--- config.mk ---
export PLATFORM = asap7
export DESIGN_NAME = pwm_update_controller
export DESIGN_NICKNAME = d
export VERILOG_FILES = /design/src/rtl/pwm_update_controller.sv
export SDC_FILE = /design/constraint.sdc
export NUM_CORES = 1
export LEC_CHECK = 0
export BUFFER_PORTS_ARGS = -buffer_cell BUFx2_ASAP7_75t_R
export CORE_ASPECT_RATIO = 0.7
export CORE_UTILIZATION = 40
export CORNER = WC
export CTS_CLUSTER_DIAMETER = 25
export DETAILED_ROUTE_END_ITERATION = 10
export PLACE_DENSITY = 0.65
export SYNTH_ARGS = -nofsm -noshare
export SYNTH_HDL_FRONTEND = slang
export SYNTH_SLANG_ARGS = --single-unit
export TNS_END_PERCENT = 1
--- constraint.sdc ---
# times in ps, capacitances in fF
create_clock -name clk -period 1495 [get_ports clk]
set_clock_uncertainty 20 [all_clocks]
set_input_delay 448.5 -clock clk [delete_from_list [all_inputs] [get_ports clk]]
set_output_delay 448.5 -clock clk [all_outputs]
set_load 5 [all_outputs]
--- src/rtl/pwm_update_controller.sv ---
// PWM output sequencer: shadows the SPI config and applies changes only at period boundaries.
// Optional PWM_PERIOD_STROBE_EN adds period_strobe and update_applied pulse outputs.
module pwm_update_controller #(
    parameter int unsigned CLK_DIV = 4,
    parameter int unsigned DIV_W   = 16
) (
    input  logic        clk,
    input  logic        rst_n,
    input  logic [7:0]  en_reg_out_7_0,
    input  logic [7:0]  en_reg_out_15_8,
    input  logic [7:0]  en_reg_pwm_7_0,
    input  logic [7:0]  en_reg_pwm_15_8,
    input  logic [7:0]  pwm_duty_cycle,
    output logic [15:0] pwm_out,
    output logic        active,
    output logic        update_pending
`ifdef PWM_PERIOD_STROBE_EN
    ,
    output logic        period_strobe,
    output logic        update_applied
`endif
);

    typedef enum logic [1:0] {IDLE, RUN, PENDING} state_t;

    localparam logic [DIV_W-1:0] PRESC_MAX = DIV_W'(CLK_DIV - 1);

    state_t           state;
    state_t           state_nxt;
    logic [15:0]      sh_en_out;
    logic [15:0]      sh_en_pwm;
    logic [7:0]       sh_duty;
    logic [DIV_W-1:0] presc;
    logic [7:0]       cnt;
    logic [39:0]      live_cfg;
    logic [39:0]      shadow_cfg;
    logic             live_on;
    logic             diff;
    logic             running;
    logic             tick;
    logic             period_end;
    logic             level;
    logic             load;
    logic [15:0]      pwm_nxt;

    assign live_cfg   = {en_reg_out_15_8, en_reg_out_7_0, en_reg_pwm_15_8, en_reg_pwm_7_0, pwm_duty_cycle};
    assign shadow_cfg = {sh_en_out, sh_en_pwm, sh_duty};
    assign live_on    = |{en_reg_out_15_8, en_reg_out_7_0};
    assign diff       = live_cfg != shadow_cfg;
    assign running    = state != IDLE;
    assign tick       = running && (presc == PRESC_MAX);
    assign period_end = tick && (cnt == 8'hFF);

    // Full-scale duty must stay high through cnt==255, which cnt < sd cannot express.
    assign level   = (sh_duty == 8'hFF) || (cnt < sh_duty);
    assign pwm_nxt = sh_en_out & (~sh_en_pwm | {16{level}});

    // NOTE: every always_comb output gets a default first so no path can infer a latch.
    always_comb begin
        state_nxt = state;
        load      = 1'b0;
        if (!live_on) begin
            state_nxt = IDLE;
        end else begin
            case (state)
                IDLE: begin
                    state_nxt = RUN;
                    load      = 1'b1;
                end
                RUN: begin
                    if (diff) state_nxt = PENDING;
                end
                PENDING: begin
                    if (!diff) begin
                        state_nxt = RUN;
                    end else if (period_end) begin
                        state_nxt = RUN;
                        load      = 1'b1;
                    end
                end
                default: state_nxt = IDLE;
            endcase
        end
    end

    // NOTE: sequential state uses non-blocking assignments so all registers sample pre-edge values.
    always_ff @(posedge clk or negedge rst_n) begin
        if (!rst_n) begin
            state          <= IDLE;
            active         <= 1'b0;
            update_pending <= 1'b0;
            pwm_out        <= '0;
            sh_en_out      <= '0;
            sh_en_pwm      <= '0;
            sh_duty        <= '0;
            presc          <= '0;
            cnt            <= '0;
`ifdef PWM_PERIOD_STROBE_EN
            period_strobe  <= 1'b0;
            update_applied <= 1'b0;
`endif
        end else begin
            state          <= state_nxt;
            active         <= state_nxt != IDLE;
            update_pending <= state_nxt == PENDING;
            pwm_out        <= pwm_nxt;

            if (load) begin
                sh_en_out <= {en_reg_out_15_8, en_reg_out_7_0};
                sh_en_pwm <= {en_reg_pwm_15_8, en_reg_pwm_7_0};
                sh_duty   <= pwm_duty_cycle;
            end else if (!live_on) begin
                sh_en_out <= '0;
            end

            // Leaving or entering IDLE restarts the period so the first one is never truncated.
            if (!live_on || state == IDLE) begin
                presc <= '0;
                cnt   <= '0;
            end else begin
                presc <= tick ? '0 : presc + DIV_W'(1);
                if (tick) cnt <= cnt + 8'd1;
            end
`ifdef PWM_PERIOD_STROBE_EN
            period_strobe  <= period_end;
            update_applied <= load;
`endif
        end
    end

endmodule
==> results of run 1 <==
-- placed cells by master, fill, tap and decap left out, types with 2 or more instances in the layout --
master	instances
TIEHIx1	83
DFFASRHQNx1	83
AO21x1	45
AND3x1	26
XNOR2x2	40
OAI21x1	7
XOR2x2	5
OR4x1	17
OA211x2	4
NOR2x1	43
AND2x2	4
AND4x1	4
OR5x1	8
BUFx10	2
OR2x2	8
BUFx4	9
INVx1	45
NAND2x1	21
OR3x1	8
OA21x2	17
BUFx2	61
INVx3	2
-- state kept, by name, indices dropped and copies added, names as in the netlist --
name,flops
active,1
cnt,8
presc,16
pwm_out,16
sh_duty,8
sh_en_out,16
sh_en_pwm,16
state,2
-- critical path, delay by kind of cell --
| kind | cells | cell delay [ps] |
|---|---|---|
| AND/OR/NAND/NOR | 4 | 253 |
| buffers and inverters | 2 | 134 |
| AO/OA/AOI/OAI | 2 | 120 |
| XOR/XNOR | 1 | 53 |
-- per-stage QoR --
stage	cells	worst slack (ps)
5_1_grt	630	502
3_3_place_gp	615	436
3_5_place_dp	615	422
4_1_cts	630	523
2_1_floorplan	492	564
6_report	630	516
-- layout make-up --
type,instances,share of cell area
well taps,76,0.0301
multi-input cells,267,0.384
flip-flops and latches,83,0.427
repair buffers,61,0.0605
inverters,45,0.0267
tie cells,83,0.0493
clock buffers,12,0.0190
clock inverters,3,0.00336
-- power groups by stage --
stage                     Combinational, uW  Clock (uW)  Sequential (uW)
after floorplan                        95.8           0             93.9
after global placement                  109           0             97.4
after detailed placement                110           0             97.8
after CTS                               111        31.8             96.5
after global routing                    116        33.4             98.2
final                                   111        31.3             96.5
-- how the worst max path moves through the flow --
| stage | depth (start not counted) | to | from | slack (ps) |
|---|---|---|---|---|
| floorplan | 8 | sh_en_out[2] | en_reg_pwm_7_0[6] | 564 |
| global placement | 9 | sh_en_pwm[2] | en_reg_out_15_8[1] | 436 |
| detailed placement | 9 | sh_en_pwm[0] | en_reg_out_15_8[1] | 422 |
| CTS | 9 | sh_en_pwm[0] | en_reg_out_15_8[1] | 523 |
| global route | 9 | sh_en_pwm[2] | en_reg_out_15_8[1] | 502 |
| finish | 9 | sh_en_pwm[2] | en_reg_out_15_8[1] | 516 |
-- synth_stat cells, types with 2 or more instances --
cell type | instances | area, um2
NAND2x1 | 21 | 1.84
BUFx3 | 2 | 0.175
INVx1 | 45 | 1.97
NOR2x1 | 43 | 3.76
XNOR2x2 | 40 | 6.42
OA211x2 | 4 | 0.467
OR3x1 | 8 | 0.700
AND3x1 | 26 | 2.27
OAI21x1 | 7 | 0.816
DFFASRHQNx1 | 83 | 31.5
XOR2x2 | 5 | 0.802
OR4x1 | 17 | 1.74
AO21x1 | 46 | 4.02
OR5x1 | 8 | 0.933
BUFx2 | 12 | 0.875
AND4x1 | 4 | 0.408
AND2x2 | 4 | 0.350
OR2x2 | 8 | 0.700
OA21x2 | 17 | 1.74
-- cells by family after synthesis --
logic type      after synthesis  share of synthesized area
compound gates               79                      0.125
simple gates                142                      0.209
xor+xnor                     45                      0.115
flops                        83                      0.501
buf+inv                      59                     0.0480
other cells                   1                   0.000696
fa+ha+maj                     1                    0.00209
-- metal layers --
layer	vias up	GRT usage	routed length, um
M1	1562	-	-
M2	2350	0.187	524
M3	235	0.133	554
M4	47	0.0262	114
M5	0	0.0161	41
M6	0	0	0
M7	-	0	0
==> impl_metrics.yaml, run 1 <==
worst_setup_path:
  max_stage_delay_ps: 109
  timing.rr.start: "sh_duty[3]"
  r2r_slack_ps: 774
  crit_arrival_ps: 1021
  start_kind: "input port"
  cp_cell_sequence: "BUFx2 > XNOR2x2 > OR4x1 > OR5x1 > OR5x1 > AO31x2 > BUFx2 > NOR2x1 > AO21x1"
  slowest_stage: "BUFx2"
  cp.required_ps: 1537
  end_kind: "flip-flop"
  crit_fanout: 25
  reg2regPathDepth: 8
  criticalPathCategory: "in2reg"
  r2r_end: "sh_en_pwm[2]"
floorplanning:
  dieArea_um2: 212
  start_util: 0.411
  fp.dieW_um: 17.0
  die_y_um: 12.5
  ios: 60
  core-area_um2: 153
  fp-row-count: 38
finish:
  finalInstanceArea_um2: 73.7
  register_area_um2: 31.5
  multi_input_area_um2: 28.3
  drive_gt1_frac: 0.285
  fin_util: 0.482
  finalNetCount: 592
  areaGrowthSynthToFinish_pct: 17.3
  nFillCells: 798
  num_antenna_cells: 0
clocking:
  cts_buffer_depth: 2
  htreeDepth: 3
  cts.sink_count: 83
  clk_pin_slew_ps: 38
  cts_tree: "done"
  post-cts-setup-buffers: 0
  holdBufCountCts: 0
  cts_resized: 0
  cts_buffers: 9
  clock_latency_ps: 93
  clock_tree.root_cell: "BUFx4"
route:
  drt_iter0_drc: 103
  routed_via_density: 6.66
  drc_errors: 0
  drtAntennaViolNets: 0
  drt_wl_total_um: 1240
  wl_per_cell_um: 1.96
  routed-via-count: 4194
  dr.pass1.iters: 4
power_and_ir_drop:
  vdd_ir_drop_max_mv: 1.27
  p_clk_frac: 0.131
  p_per_area_mw_per_mm2: 3230
  power_frac_comb: 0.464
  internal_power_uw: 146
  p_sw_frac: 0.386
  finalPower_uw: 238
  p_leak_uw: 0.642
  p_seq_frac: 0.405
  switchingPower_uw: 92.0
synthesis:
  synth_area_um2: 62.8
  yosys_warnings: 1
  syn_inst: 410
  ys.flop_type: "DFFASRHQNx1"
  ys_types: 29
  ys_ff_latch: 83
  synthArstFlopShare: 1.00
  ys_seq_area_frac: 0.501
  avgSynthCellArea_um2: 0.153
hold_path:
  holdCritStartpoint: "sh_en_out[6]"
  min_path_type: "reg2reg"
  hold_path_end: "pwm_out[6]"
  worstHoldPathCells: 2
global_routing:
  grt_pass1_wl_um: 1960
  overflow: 0
  track_usage: 0.0734
  grt_pass1_vias: 3869
  grt_max_degree: 50
timing:
  finalWorstPathRequiredPeriod_ps: 979
  fin_crit_sh: 0.655
  worstMarginPinSlew_ps: 237
  fmax_mhz: 1020
  hold_viol: 0
  rsz0062_at_grt: "false"
  slew-limit-headroom: 0.259
  setup_viol: 0
  drv_slew: 0
  finalSetupTns_ps: 0
  whs_ps: 87.2
job:
  cap_viol_max_count: 0
place:
  dp.final_hpwl_um: 938
  globalplace.congestion: 0.561
  io_buffer_count: 59
  place_area_um2: 72.1
run_status:
  status: "finished clean"
(Power assumes the default switching activity.)
==> inputs of run 2 (changes only) <==
ABC_AREA = 1   (was not set)
PLACE_DENSITY = 0.67   (was 0.65)
clock period = 800 ps   (was 1495 ps; I/O delays follow)
==> run 2 against run 1 <==
Die area increased by 14%. Global-route usage decreased by 0.14 points. Total power rose by 100%. Combinational power is 120% higher. Core utilization shrank 0.55 points. Worst hold slack got worse by 16 ps. Cell count is 17% higher. Area after synthesis increased by 16%. Worst setup slack lost 320 ps. Flip-flop and latch count unchanged. Sequential share of layout area shrank 5.6 points. Routed wire length is 12% higher. Critical path type unchanged. Largest power group unchanged.
==> impl_metrics.yaml, run 2 <==
floorplanning:
  fp-row-count: 41
  fp.dieW_um: 18.2
  ios: 60
  die_y_um: 13.3
  core-area_um2: 178
  start_util: 0.410
  dieArea_um2: 242
power_and_ir_drop:
  p_per_area_mw_per_mm2: 5690
  p_seq_frac: 0.357
  internal_power_uw: 277
  p_clk_frac: 0.133
  power_frac_comb: 0.510
  p_sw_frac: 0.424
  vdd_ir_drop_max_mv: 2.96
  switchingPower_uw: 205
  p_leak_uw: 0.737
clocking:
  clock_latency_ps: 94
  htreeDepth: 3
  cts_buffer_depth: 2
  cts_tree: "done"
  cts.sink_count: 83
  clock_tree.root_cell: "BUFx4"
  clk_pin_slew_ps: 34
  cts_buffers: 9
  cts_resized: 0
  holdBufCountCts: 0
  post-cts-setup-buffers: 0
finish:
  finalNetCount: 693
  nFillCells: 911
  num_antenna_cells: 0
  register_area_um2: 31.5
  final_common_cell: "NAND2x1"
  drive_gt1_frac: 0.258
  areaGrowthSynthToFinish_pct: 16.1
  stdcell_count: 737
  layout_common_cells: "86 x NAND2x1, 83 x DFFASRHQNx1, 83 x TIEHIx1"
  multi_input_area_um2: 37.3
worst_setup_path:
  reg2regPathDepth: 11
  start_kind: "input port"
  cp-startpoint: "en_reg_pwm_7_0[0]"
  r2r_slack_ps: 239
  criticalPathCategory: "in2reg"
  end_kind: "flip-flop"
  timing.rr.start: "sh_duty[3]"
  r2r_end: "sh_en_pwm[14]"
  cp.required_ps: 843
  crit_fanout: 24
  crit_arrival_ps: 648
route:
  routed_via_density: 6.44
  wl_per_cell_um: 1.87
  dr_wl_m3_um: 616
  routed-via-count: 4747
  drt-m2-wl_um: 594
  drt_wl_total_um: 1380
  drc_errors: 0
  drt_iter0_drc: 67
  drtAntennaViolNets: 0
  dr.pass1.iters: 3
  wl_m4_um: 129
place:
  placed_cells: 722
  globalplace.congestion: 0.549
  io_buffer_count: 59
  place_ws_ps: 97.8
  dp.final_hpwl_um: 1050
synthesis:
  synthArstFlopShare: 1.00
  yosys_warnings: 1
  synth_area_leader_cell: "DFFASRHQNx1"
  syn_inst: 504
  yosysMostFrequentCell: "NAND2x1"
  synth_top_cells_by_area: "DFFASRHQNx1 43%, NAND2x1 10%, XOR2x2 7.7%, OAI21x1 7.2%, NAND2x2 4.6%"
  yosysTopAreaCellShare: 0.430
  ys_seq_area_frac: 0.430
  ys_types: 28
  ys_ff_latch: 83
  synthTopCellsByCount: "86 x NAND2x1, 83 x DFFASRHQNx1, 73 x INVx1"
  ys.flop_type: "DFFASRHQNx1"
  avgSynthCellArea_um2: 0.145
  synth_area_um2: 73.1
job:
  cap_viol_max_count: 0
timing:
  hold_viol: 0
  rsz0062_at_grt: "false"
  slew-limit-headroom: 0.148
  drv_slew: 0
  finalSetupTns_ps: 0
  fin_crit_sh: 0.756
  setup_ws_ps: 195
  setup_viol: 0
  worstMarginPinSlew_ps: 273
  fmax_mhz: 1650
  finalWorstPathRequiredPeriod_ps: 605
global_routing:
  grt_pass1_vias: 4541
  grt_max_degree: 55
  track_usage: 0.0720
  grt_pass1_wl_um: 2230
  overflow: 0
hold_path:
  holdCritStartpoint: "sh_en_out[6]"
  worstHoldPathCells: 1
  min_path_type: "reg2reg"
  hold_path_end: "pwm_out[6]"
run_status:
  status: "finished clean"
-- run 2: worst max-delay path by stage --
stage               cells after the start            end  slack [ps]
CTS                                    12  sh_en_pwm[14]         201
global route                           12   sh_en_pwm[0]         188
floorplan                              11     sh_duty[0]         181
finish                                 12  sh_en_pwm[14]         195
global placement                       12  sh_en_pwm[12]         102
detailed placement                     12  sh_en_pwm[12]          98
-- run 2: power groups by stage --
stage | clock network [uW] | logic, uW | registers (uW)
3_5_place_dp | 0 | 247 | 175
5_1_grt | 68.3 | 260 | 175
4_1_cts | 65.7 | 248 | 172
2_1_floorplan | 0 | 215 | 169
6_report | 64.3 | 246 | 172
3_3_place_gp | 0 | 245 | 174
-- run 2: worst max-delay path, cell delays in order --
cell and delay (ps):
BUFx2 28, XOR2x2 41, NAND2x1 20, NOR2x1 22
NAND2x1 27, NOR2x1 31, NAND2x1 28, OAI21x1 27
AOI21x1 22, BUFx3 88, NAND2x1 43, NAND2x2 22
-- run 2: area by class of cell --
cell class | count | share of cell area
timing repair buffer | 66 | 0.0587
clock buffer | 15 | 0.0218
multi-input combinational | 333 | 0.439
sequential | 83 | 0.371
inverter | 75 | 0.0390
tie | 83 | 0.0428
tap | 82 | 0.0282
-- run 2: metrics by stage --
step	power [uW]	area [um2]	utilization	hold slack (ps)
global placement	419	83.0	0.466	71.8
global route	503	84.9	0.477	76.2
detailed placement	422	83.0	0.466	73.7
finish	483	84.9	0.477	71.3
CTS	486	84.9	0.477	72.1
floorplan	384	76.7	-	69.3
-- run 2: metal layers --
layer  GRT usage  share of wire  vias to the layer above
M1             -              -                     1786
M2         0.184           0.43                     2661
M3         0.128           0.45                      262
M4        0.0257          0.093                       38
M5        0.0198          0.030                        0
M6             0              0                        0
M7             0              0                        -
-- run 2: cell families after synthesis --
logic type,after synthesis,share of synthesized area
xor+xnor,45,0.0987
simple gates,204,0.277
buf+inv,87,0.0596
fa+ha+maj,4,0.00718
other cells,1,0.000598
compound gates,80,0.127
flops,83,0.430
==> inputs of run 3 (changes only) <==
ABC_AREA = 0   (was 1)
PLACE_DENSITY = 0.65   (was 0.67)
clock period = 620 ps   (was 800 ps; I/O delays follow)
==> run 3 against run 2 <==
Worst setup slack worse by 170 ps. Routed wire length down 9.8%. Flip-flop and latch count unchanged. Sequential power grew 31%. Die area down 12%. Worst hold slack gained 17 ps. Via count down 8.8%. First-iteration DRC count increased by 24%. Sequential share of layout area up 3.9 points. Critical path type is now reg2reg. Largest cell class is now registers. Highest routed layer unchanged.
==> impl_metrics.yaml, run 3 (synthesized netlist as in run 1, its figures left out) <==
run_status:
  status: "finished clean"
timing:
  slew-limit-headroom: 0.471
  rsz0062_at_grt: "false"
  hold_viol: 0
  setup_ws_ps: 27.7
  fin_crit_sh: 0.955
  drv_slew: 0
  worstMarginPinSlew_ps: 169
  whs_ps: 88.3
  fmax_mhz: 1690
  finalWorstPathRequiredPeriod_ps: 592
  setup_viol: 0
power_and_ir_drop:
  finalPower_uw: 594
  vdd_ir_drop_max_mv: 3.18
  p_leak_uw: 0.692
  p_per_area_mw_per_mm2: 7740
finish:
  areaGrowthSynthToFinish_pct: 22.3
  finalInstanceArea_um2: 76.8
  final_common_cell: "BUFx2"
  layout_common_cells: "86 x BUFx2, 83 x DFFASRHQNx1, 83 x TIEHIx1"
  finalNetCount: 625
  drive_gt1_frac: 0.325
  num_antenna_cells: 0
  stdcell_count: 663
route:
  drt_iter0_drc: 83
  drt_wl_total_um: 1250
  drtAntennaViolNets: 0
  wl_per_cell_um: 1.88
  routed_via_density: 6.53
  dr.pass1.iters: 2
  drc_errors: 0
  routed-via-count: 4329
floorplanning:
  start_util: 0.411
  dieArea_um2: 212
  fp-row-count: 38
  ios: 60
  die_y_um: 12.5
  core-area_um2: 153
  fp.dieW_um: 17.0
clocking:
  post-cts-setup-buffers: 0
  clock_tree.root_cell: "BUFx4"
  cts.sink_count: 83
  cts_tree: "done"
  clock_latency_ps: 94
  clk_pin_slew_ps: 39
  cts_buffer_depth: 2
  htreeDepth: 3
  cts_buffers: 9
  cts_resized: 0
  holdBufCountCts: 0
global_routing:
  overflow: 0
  grt_max_degree: 51
  grt_pass1_vias: 3993
  track_usage: 0.0729
  grt_pass1_wl_um: 1960
job:
  cap_viol_max_count: 0
worst_setup_path:
  cp.required_ps: 662
  crit_fanout: 4
  criticalPathCategory: "reg2reg"
  crit_arrival_ps: 634
  end_kind: "flip-flop"
  start_kind: "flip-flop"
place:
  io_buffer_count: 59
  globalplace.congestion: 0.561
  place_area_um2: 74.9
  dp.final_hpwl_um: 962
  placed_cells: 648
  place_ws_ps: -49.4
hold_path:
  min_path_type: "reg2reg"
run 3: cell count changes in the layout (fill, tap and decap cells not counted), moves of 8 or more:
cell / previous run / this run
AOI21x1: 24 / 1
XNOR2x2: 10 / 40
OR2x2: 0 / 8
OR4x1: 4 / 17
AO21x1: 6 / 45
OR5x1: 0 / 8
OA21x2: 3 / 17
INVx1: 73 / 45
BUFx2: 62 / 86
OAI21x1: 45 / 7
NAND2x1: 86 / 21
XOR2x2: 35 / 5
NAND2x2: 23 / 0
run 3: area by class of cell:
| cell class | instances | area (um2) |
|---|---|---|
| fill | 767 | 76.1 |
| sequential | 83 | 31.5 |
| multi-input combinational | 267 | 28.3 |
| timing repair buffer | 94 | 7.35 |
| tie | 83 | 3.63 |
| tap | 76 | 2.22 |
| inverter | 45 | 1.97 |
| clock buffer | 13 | 1.47 |
| clock inverter | 2 | 0.408 |
run 3: path summary, 6_finish.rpt:
check | endpoint | slack [ps] | cells after the start | startpoint
setup / recovery | presc[15] | 28 | 7 | presc[3]
hold / removal | presc[11] | 88 | 2 | presc[11]
setup reg to reg | presc[15] | 28 | 7 | presc[3]
hold reg to reg | presc[11] | 88 | 2 | presc[11]
min in group asynchronous | sh_duty[6] | 90 | 1 | rst_n
max in group asynchronous | sh_en_out[6] | 328 | 2 | rst_n
run 3: worst max-delay path, cell delays in order (launching register included):
cell and delay (ps):
DFFASRHQNx1 117, OR5x1 78, OR5x1 80, OR4x1 79, OR3x1 63, OR2x2 45
XOR2x2 52, AND2x4 27
run 3: per-stage QoR:
stage	utilization	setup TNS, ps
final	0.502	0
after global routing	0.502	0
after CTS	0.502	0
after detailed placement	0.490	-1877
after global placement	0.490	-1806
after floorplan	-	-737
run 3: routing by layer:
layer	vias to the layer above	wire, um	GRT usage
M6	0	0	0
M3	234	535	0.127
M7	-	0	0
M5	0	38	0.0167
M4	47	112	0.0243
M2	2420	558	0.192
M1	1628	-	-
run 3: report_power, final:
group / switching [uW] / internal [uW]
clock: 41.2 / 35.1
sequential: 44.1 / 181
combinational: 141 / 151
total: 226 / 368
